`config.mk`:
```
export PLATFORM = ihp-sg13g2
export DESIGN_NAME = a0_uart_streamer
export DESIGN_NICKNAME = d
export VERILOG_FILES = /design/src/rtl/a0_uart_pkg.sv /design/src/rtl/a0_uart_streamer_sync_fifo.sv /design/src/rtl/a0_uart_streamer.sv
export SDC_FILE = /design/constraint.sdc
export NUM_CORES = 1
export LEC_CHECK = 0
export ABC_AREA = 1
export BUFFER_PORTS_ARGS = -buffer_cell sg13g2_buf_2
export CORE_ASPECT_RATIO = 1.5
export CORE_UTILIZATION = 50
export CTS_CLUSTER_DIAMETER = 30
export DETAILED_ROUTE_END_ITERATION = 6
export PLACE_DENSITY_LB_ADDON = 0.12
export RECOVER_POWER = 100
export SLEW_MARGIN = 20
export SYNTH_ARGS = -nofsm -noshare
export SYNTH_HDL_FRONTEND = slang
export SYNTH_SLANG_ARGS = --single-unit
export TNS_END_PERCENT = 20
```
`constraint.sdc`:
```
create_clock -name clk -period 5.8 [get_ports clk]
set_input_delay 1.45 -clock clk [delete_from_list [all_inputs] [get_ports clk]]
set_output_delay 1.45 -clock clk [all_outputs]
set_load 0.1 [all_outputs]
```
`src/rtl/a0_uart_pkg.sv`:
```
// a0_uart_pkg
//   Shared types and constants for the a0 UART streamer and related
//   peripherals: transmitter state encoding, UART frame data width and
//   the line idle level.
package a0_uart_pkg;

  typedef enum logic [1:0] {IDLE, START, DATA, STOP} uart_state_t;

  localparam int   UART_DATA_BITS  = 8;
  localparam logic UART_IDLE_LEVEL = 1'b1;

endpackage

```
`src/rtl/a0_uart_streamer_sync_fifo.sv`:
```
// sync_fifo
//   Single-clock FIFO, first-word-fall-through (popData shows the head
//   whenever the FIFO is non-empty).
//   Ports:
//     clk, rst        clock, async active-high reset (clears pointers/count)
//     push, pushData  write request and data
//     pop             read request; advances the head
//     popData         current head word
//     full, empty     occupancy flags
//     count           words currently stored, 0..DEPTH
//   A push while full is accepted only if a pop happens in the same cycle;
//   a pop while empty is ignored.
module sync_fifo #(
  parameter int WIDTH = 32,
  parameter int DEPTH = 8
) (
  input  logic                     clk,
  input  logic                     rst,
  input  logic                     push,
  input  logic [WIDTH-1:0]         pushData,
  input  logic                     pop,
  output logic [WIDTH-1:0]         popData,
  output logic                     full,
  output logic                     empty,
  output logic [$clog2(DEPTH):0]   count
);

  localparam int AW = $clog2(DEPTH);

  logic [WIDTH-1:0] mem [DEPTH];
  logic [AW-1:0]    wrPtr, rdPtr;
  logic             wrEn, rdEn;

  assign full    = (count == (AW+1)'(DEPTH));
  assign empty   = (count == '0);
  assign rdEn    = pop && !empty;
  // the slot freed by a same-cycle pop can take the incoming word
  assign wrEn    = push && (!full || rdEn);
  assign popData = mem[rdPtr];

  always_ff @(posedge clk or posedge rst) begin
    if (rst) begin
      wrPtr <= '0;
      rdPtr <= '0;
      count <= '0;
    end else begin
      if (wrEn) wrPtr <= wrPtr + 1'b1;
      if (rdEn) rdPtr <= rdPtr + 1'b1;
      case ({wrEn, rdEn})
        2'b10:   count <= count + 1'b1;
        2'b01:   count <= count - 1'b1;
        default: count <= count;
      endcase
    end
  end

  always_ff @(posedge clk) begin
    if (wrEn) mem[wrPtr] <= pushData;
  end

endmodule

```
`src/rtl/a0_uart_streamer.sv`:
```
// a0_uart_streamer
//   Watches the core's a0 register, queues every new value and sends it
//   over an 8N1 UART line, most-significant byte first, each byte LSB first.
//   Ports:
//     clk, rst     system clock, async active-high reset
//     a0           core result register
//     enable       capture enable (changes seen while low are not replayed)
//     tx           UART serial output, idles high (registered)
//     busy         transmitter not idle (registered)
//     overflow     sticky: a change was dropped because the FIFO was full
//     fifo_count   words currently queued
module a0_uart_streamer
  import a0_uart_pkg::*;
#(
  parameter int DATA_WIDTH   = 32,
  parameter int CLKS_PER_BIT = 868,
  parameter int FIFO_DEPTH   = 8
) (
  input  logic                          clk,
  input  logic                          rst,
  input  logic [DATA_WIDTH-1:0]         a0,
  input  logic                          enable,
  output logic                          tx,
  output logic                          busy,
  output logic                          overflow,
  output logic [$clog2(FIFO_DEPTH):0]   fifo_count
);

  localparam int NBYTES = DATA_WIDTH / UART_DATA_BITS;
  localparam int CW     = $clog2(CLKS_PER_BIT);
  localparam int BW     = (NBYTES > 1) ? $clog2(NBYTES) : 1;
  localparam int IW     = $clog2(UART_DATA_BITS);

  localparam logic [CW-1:0] CNT_MAX   = CW'(CLKS_PER_BIT - 1);
  localparam logic [BW-1:0] LAST_BYTE = BW'(NBYTES - 1);
  localparam logic [IW-1:0] LAST_BIT  = IW'(UART_DATA_BITS - 1);

  logic [DATA_WIDTH-1:0]     a0Q;
  logic                      pushReq, pop;
  logic                      fifoFull, fifoEmpty;
  logic [DATA_WIDTH-1:0]     fifoHead;

  uart_state_t               state, stateNxt;
  logic [CW-1:0]             cnt, cntNxt;
  logic [IW-1:0]             bitIdx, bitIdxNxt;
  logic [BW-1:0]             byteIdx, byteIdxNxt;
  logic [DATA_WIDTH-1:0]     wordSr, wordSrNxt;
  logic                      txNxt;
  logic [UART_DATA_BITS-1:0] curByte;
  logic                      periodEnd;

  // change detector: a0Q tracks a0 even while disabled
  always_ff @(posedge clk or posedge rst) begin
    if (rst) a0Q <= '0;
    else     a0Q <= a0;
  end

  assign pushReq = enable && (a0 != a0Q);

  sync_fifo #(
    .WIDTH (DATA_WIDTH),
    .DEPTH (FIFO_DEPTH)
  ) uFifo (
    .clk      (clk),
    .rst      (rst),
    .push     (pushReq),
    .pushData (a0),
    .pop      (pop),
    .popData  (fifoHead),
    .full     (fifoFull),
    .empty    (fifoEmpty),
    .count    (fifo_count)
  );

  // a push while full is only lost when no pop frees a slot that cycle
  always_ff @(posedge clk or posedge rst) begin
    if (rst)                              overflow <= 1'b0;
    else if (pushReq && fifoFull && !pop) overflow <= 1'b1;
  end

  assign curByte   = wordSr[DATA_WIDTH-1 -: UART_DATA_BITS];
  assign periodEnd = (cnt == CNT_MAX);

  always_ff @(posedge clk or posedge rst) begin
    if (rst) begin
      state   <= IDLE;
      cnt     <= '0;
      bitIdx  <= '0;
      byteIdx <= '0;
      wordSr  <= '0;
      tx      <= UART_IDLE_LEVEL;
      busy    <= 1'b0;
    end else begin
      state   <= stateNxt;
      cnt     <= cntNxt;
      bitIdx  <= bitIdxNxt;
      byteIdx <= byteIdxNxt;
      wordSr  <= wordSrNxt;
      tx      <= txNxt;
      busy    <= (stateNxt != IDLE);
    end
  end

  // tx is registered from the next-state decision, so the line changes on
  // the same edge the state does
  always_comb begin
    stateNxt   = state;
    cntNxt     = cnt;
    bitIdxNxt  = bitIdx;
    byteIdxNxt = byteIdx;
    wordSrNxt  = wordSr;
    txNxt      = tx;
    pop        = 1'b0;
    case (state)
      IDLE: begin
        txNxt = UART_IDLE_LEVEL;
        if (!fifoEmpty) begin
          pop        = 1'b1;
          wordSrNxt  = fifoHead;
          byteIdxNxt = '0;
          cntNxt     = '0;
          stateNxt   = START;
          txNxt      = 1'b0;
        end
      end
      START: begin
        if (periodEnd) begin
          cntNxt    = '0;
          bitIdxNxt = '0;
          stateNxt  = DATA;
          txNxt     = curByte[0];
        end else begin
          cntNxt = cnt + 1'b1;
        end
      end
      DATA: begin
        if (periodEnd) begin
          cntNxt = '0;
          if (bitIdx == LAST_BIT) begin
            stateNxt = STOP;
            txNxt    = UART_IDLE_LEVEL;
          end else begin
            bitIdxNxt = bitIdx + 1'b1;
            txNxt     = curByte[bitIdxNxt];
          end
        end else begin
          cntNxt = cnt + 1'b1;
        end
      end
      STOP: begin
        if (periodEnd) begin
          cntNxt = '0;
          if (byteIdx < LAST_BYTE) begin
            byteIdxNxt = byteIdx + 1'b1;
            wordSrNxt  = wordSr << UART_DATA_BITS;
            stateNxt   = START;
            txNxt      = 1'b0;
          end else if (!fifoEmpty) begin
            // next word starts straight after this stop bit, no idle gap
            pop        = 1'b1;
            wordSrNxt  = fifoHead;
            byteIdxNxt = '0;
            stateNxt   = START;
            txNxt      = 1'b0;
          end else begin
            stateNxt = IDLE;
            txNxt    = UART_IDLE_LEVEL;
          end
        end else begin
          cntNxt = cnt + 1'b1;
        end
      end
      default: begin
        stateNxt = IDLE;
        txNxt    = UART_IDLE_LEVEL;
      end
    endcase
  end

endmodule
```
Word-level counts from Yosys, hierarchy flattened
Memories as Yosys holds them, arrays and structs flattened.
Cells that the tools add are included.
- register bits after elaboration: 94
- bits in latches: 0
- bits in writable memories: 256
- memory bits (read-only): 0
- input port bits: 35
- output and inout bits: 7
- logic and storage cells: 94
- memories: 1
- memories (name ; depth ; width ; rd ports ; clocked after memory_dff ; wr ports ; RTL line ; RTL):
    uFifo.mem ; 8 ; 32 ; 1 ; 0 ; 1 ; a0_uart_streamer_sync_fifo.sv:30 ; logic [WIDTH-1:0] mem [DEPTH];
- add/subtract/negate cells: 7
- multiply operators: 0
- divide/modulo/power cells: 0
- $lt $le $gt $ge: 2
- eq/ne operators: 14
- shift operators: 0
- mux-type cells: 39
- bitwise operators: 0
- reduce and logical (&&, ||, !) cells: 19
- operators by type and width (kind ; number):
    32-bit 2-to-1 mux ; 3
    32-bit case mux with 2 select lines ; 1
    32-bit != test ; 1
    10-bit 2-to-1 mux ; 2
    10-bit case mux with 2 select lines ; 1
    2-bit 2-to-1 mux ; 8
    1-bit 2-to-1 mux ; 14
    10-bit by 1-bit adder with 10-bit output (second input constant) ; 1
    10-bit equality test (second input constant) ; 1
    2-bit != test (second input constant) ; 5
    3-bit by 1-bit adder with 3-bit output (second input constant) ; 3
    3-bit 2-to-1 mux ; 3
    2-bit case mux with 4 select lines ; 1
    4-bit case mux with 2 select lines ; 1
    2-bit nonzero test ; 4
    2-bit equality test (second input constant) ; 3
    3-bit case mux with 2 select lines ; 1
    1-bit logical AND ; 5
    4-bit by 1-bit adder with 4-bit output (second input constant) ; 1
    2-bit by 1-bit equality test with 1-bit output (second input constant) ; 2
    4-bit equality test (second input constant) ; 1
    4-bit zero test ; 1
    3-bit by 4-bit < comparator with 1-bit output (second input constant) ; 1
    1-bit case mux with 4 select lines ; 1
    14 further kinds ; 16

Depth between registers and ports, before layout
- depth in word-level cells: 10
- depth in mapped cells: 16
- mapped depth without buffers: 16

Modules after synthesis
From an unflattened synthesis, not the netlist that was laid out.
- cell total of the unflattened synthesis: 1819
- area, all modules: 30397.1 µm²
- modules (own cells, without submodules) (module ; times used ; cells each ; area an instance (µm²) ; sequential area each (µm²)):
    sync_fifo ; 1 ; 1310 ; 22727.6 ; 13031.0
    a0_uart_streamer ; 1 ; 509 ; 7669.5 ; 4115.1

Least setup slack after synthesis
Ideal clock, no wire load.
- kind: input port to flip-flop
- start: input a0[31]
- end: memory uFifo.mem[1][25]
- library setup time: 128 ps
- data arrival time: 2490 ps
- required time: 5672 ps
- path slack: 3182 ps
- cell stages on the path: 16
- buffers on the path: 3
- cell sequence: inv_1 > nor2_1 > nor2_1 > nand2_1 > nor2_1 > nand2_1 > nor2_1 > nand2_1 > nand3_1 > nor2b_2 > buf_8 > nand3_1 > buf_4 > buf_8 > nand2_1 > o21ai_1
- word-level cells in the longest chain between the ends: 5
- ends and longest elaborated chain (element ; RTL line ; RTL):
    start: declaration ; a0_uart_streamer.sv:21 ; input logic [DATA_WIDTH-1:0] a0,
    32-bit != test ; a0_uart_streamer.sv:58 ; assign pushReq = enable && (a0 != a0Q);
    1-bit logical AND ; a0_uart_streamer.sv:58 ;
    1-bit logical AND ; a0_uart_streamer_sync_fifo.sv:38 ; assign wrEn = push && (!full || rdEn);
    1-bit 2-to-1 mux ; a0_uart_streamer_sync_fifo.sv:58 ; if (wrEn) mem[wrPtr] <= pushData;
    1-bit 2-to-1 mux (implied by the code) ; a0_uart_streamer_sync_fifo.sv:58 ;
    end: declaration ; a0_uart_streamer_sync_fifo.sv:30 ;
No other way between the ends.

Worst setup path in the final report
- start: input a0[29]
- end: memory uFifo.mem[4][3]
The elaborated chain is that of the path after synthesis.

==> results.yml <==
global_routing:
  grt_pass1_vias: 13100
  grtUsageTotal: 0.101
  grt_pass1_wl_um: 90400
  antenna_found_initial: 0
  grt_max_degree: 17
  overflow: 0
sta:
  clock_skew_ns: 0.00916
  post-route-period-util: 0.600
  worst_pin_slew_ns: 0.433
  finalHoldViolations: 0
  fin_tns_setup_ns: 0
  drv_slew: 0
  drv_fanout: 1
  fmax_ghz: 0.288
  rsz0062_at_grt: "false"
  layout_min_cycle_time_ns: 3.48
  slew_headroom: 0.827
  finalSetupViolCount: 0
clock_tree:
  ctsResizeCount: 0
  cts_buffers: 101
  clkTransAtPathRegs_ns: 0.02
  cts_tree: "built"
  clock_sinks: 350
  cts_setup_buffers: 0
  cts_hold_buf: 0
  root_buffer: "buf_16"
  ctsHtreeMaxLevel: 4
  worstSkewPairLatency_ns: 0.33
  ctsLongestPathBuffers: 3
synthesis:
  synth_ff_type: "dfrbpq_1"
  synth_top_area_cell: "dfrbpq_1"
  synthCells: 1702
  synth_area_sq_mm: 0.0292
  avgSynthCellArea_sq_um: 17.2
  ys_seq_elements: 350
  synth.top_cell.area_share: 0.587
  ys_top_cells_by_area: "dfrbpq_1 59%, o21ai_1 9.2%, nand2_1 8.7%"
  yosys_warnings: 1
  synth.most_common_cell: "nand2_1"
  ys_seq_area_frac: 0.587
  synth.distinct_cells: 29
  synthTopCellsByCount: "351 x nand2_1, 350 x dfrbpq_1, 297 x o21ai_1"
worst_setup_path:
  path_class: "input pin to flip-flop"
  r2r_start: "cnt[0]"
  r2r-end: "uFifo.mem[1][4]"
  crit_required_ns: 5.99
  critPathMaxFanout: 8
  crit_path_end_kind: "flip-flop"
  reg2reg_depth: 13
  arrival_ns: 3.66
  r2r_slack_ns: 3.02
  critPathLaunchType: "input pin"
finish:
  area_delta_synth_final_pct: 27.4
  fin_area_sq_mm: 0.0372
  drive_above_1_share: 0.0765
  finalNetCount: 2185
  diodes: 0
  post-route-util: 0.649
  fin_cells: 2222
floorplanning:
  io_pins: 42
  tap_cells: 0
  dieHeight_um: 331
  core_sq_mm: 0.0573
  dieArea_sq_mm: 0.0769
  die_x_um: 232
  rows: 77
  start_util: 0.510
worst_hold_path:
  hold_class: "flip-flop to flip-flop"
  hold_depth: 2
  min_to: "overflow"
  hp-start: "overflow"
placed_design:
  dpl_cell_area_sq_mm: 0.0313
  hpwl_um: 42200
  place_inst: 2047
  gp_congestion: 0.462
  port-buffer-count: 41
drt:
  via_per_inst: 5.81
  wl_um: 57900
  drtIter0Drc: 691
  drtPass1Iterations: 4
  wl_per_cell_um: 26.1
  vias: 12900
  ant_nets: 0
  route.detailed.drc: 0
run_status:
  status: "finished with violations"
  violations: "max-fanout violations"
power_and_ir_drop:
  vdd_drop_max_v: 0.00419
  power_density_mw_per_mm2: 270
  p_leak_nw: 1530
  power.total_w: 0.0101
run:
  cap_violations: 0
-- worst max-delay path, stage by stage --
cell and delay [ns]:
buf_1 0.09, xnor2_1 0.11, nand2_1 0.11, nor2_1 0.17
nand2_1 0.09, nor2_1 0.16, nand2_1 0.13, nand3_1 0.11
nor2_1 0.09, nand2_1 0.13, buf_1 0.15, buf_1 0.20
buf_1 0.18, buf_1 0.16, buf_1 0.19, nand2_1 0.09
o21ai_1 0.05
-- through the flow --
stage	hold WS [ns]	worst slack, ns
floorplan	0.265	2.52
global placement	0.275	2.16
detailed placement	0.279	2.03
CTS	0.286	2.36
global route	0.292	2.08
finish	0.282	2.32
-- worst max-delay path by stage --
stage	start	end	slack, ns	cells past startpoint
2_1_floorplan	rst	a0Q[0]	2.52	1
3_3_place_gp	a0[0]	uFifo.mem[6][11]	2.16	16
3_5_place_dp	a0[29]	uFifo.mem[4][3]	2.03	17
4_1_cts	a0[29]	uFifo.mem[4][3]	2.36	17
5_1_grt	a0[29]	uFifo.mem[4][3]	2.08	17
6_report	a0[29]	uFifo.mem[4][3]	2.32	17
-- cell usage in the layout, fill, tap and decap left out, types with 19 or more instances in the layout --
cell	n
buf_8	20
buf_16	117
nor2_1	53
a22oi_1	41
inv_2	19
nand2_1	357
a21oi_1	67
xnor2_1	38
nand3_1	109
nor3_1	20
o21ai_1	297
buf_1	194
dfrbpq_1	350
tiehi	256
inv_1	116
nand2b_1	99
a221oi_1	29
-- layout make-up --
| class | count | area [sq um] |
|---|---|---|
| fill | 2816 | 20100 |
| inverter | 106 | 581 |
| timing repair buffer | 196 | 1430 |
| tie | 256 | 1860 |
| clock buffer | 137 | 5780 |
| sequential | 350 | 17100 |
| clock inverter | 38 | 287 |
| multi-input combinational | 1139 | 10100 |
-- sequential cells by signal (all words and copies together), names as in the netlist, 2 cells and up --
| signal | count |
|---|---|
| uFifo.mem | 256 |
| a0Q | 32 |
| wordSr | 32 |
| cnt | 10 |
| uFifo.count | 4 |
| bitIdx | 3 |
| uFifo.rdPtr | 3 |
| uFifo.wrPtr | 3 |
| byteIdx | 2 |
| state | 2 |
-- cell families (layout without fill, tap and decap cells) --
kind of cell           Yosys count  after routing  synth area share
AO/OA/AOI/OAI                  435            435             0.143
AND/OR/NAND/NOR                660            660             0.182
XOR/XNOR                        38             38            0.0189
other                            1            256          0.000248
multiplexers                     6              6           0.00373
flip-flops                     350            350             0.587
buffers and inverters          212            477            0.0645
-- report_power, final --
group | internal (W) | switching [W]
clock | 0.00320 | 0.00111
combinational | 0.000457 | 0.000643
sequential | 0.00438 | 0.000269
-- layer usage --
metal	track usage	part of all wire	vias to the layer above	routed length [um]
Metal5	0	0	-	0
Metal4	0.0000573	0.030	0	1730
Metal3	0.151	0.42	270	24400
Metal2	0.267	0.55	5941	31800
Metal1	-	-	6708	-
(Power assumes the default switching activity.)
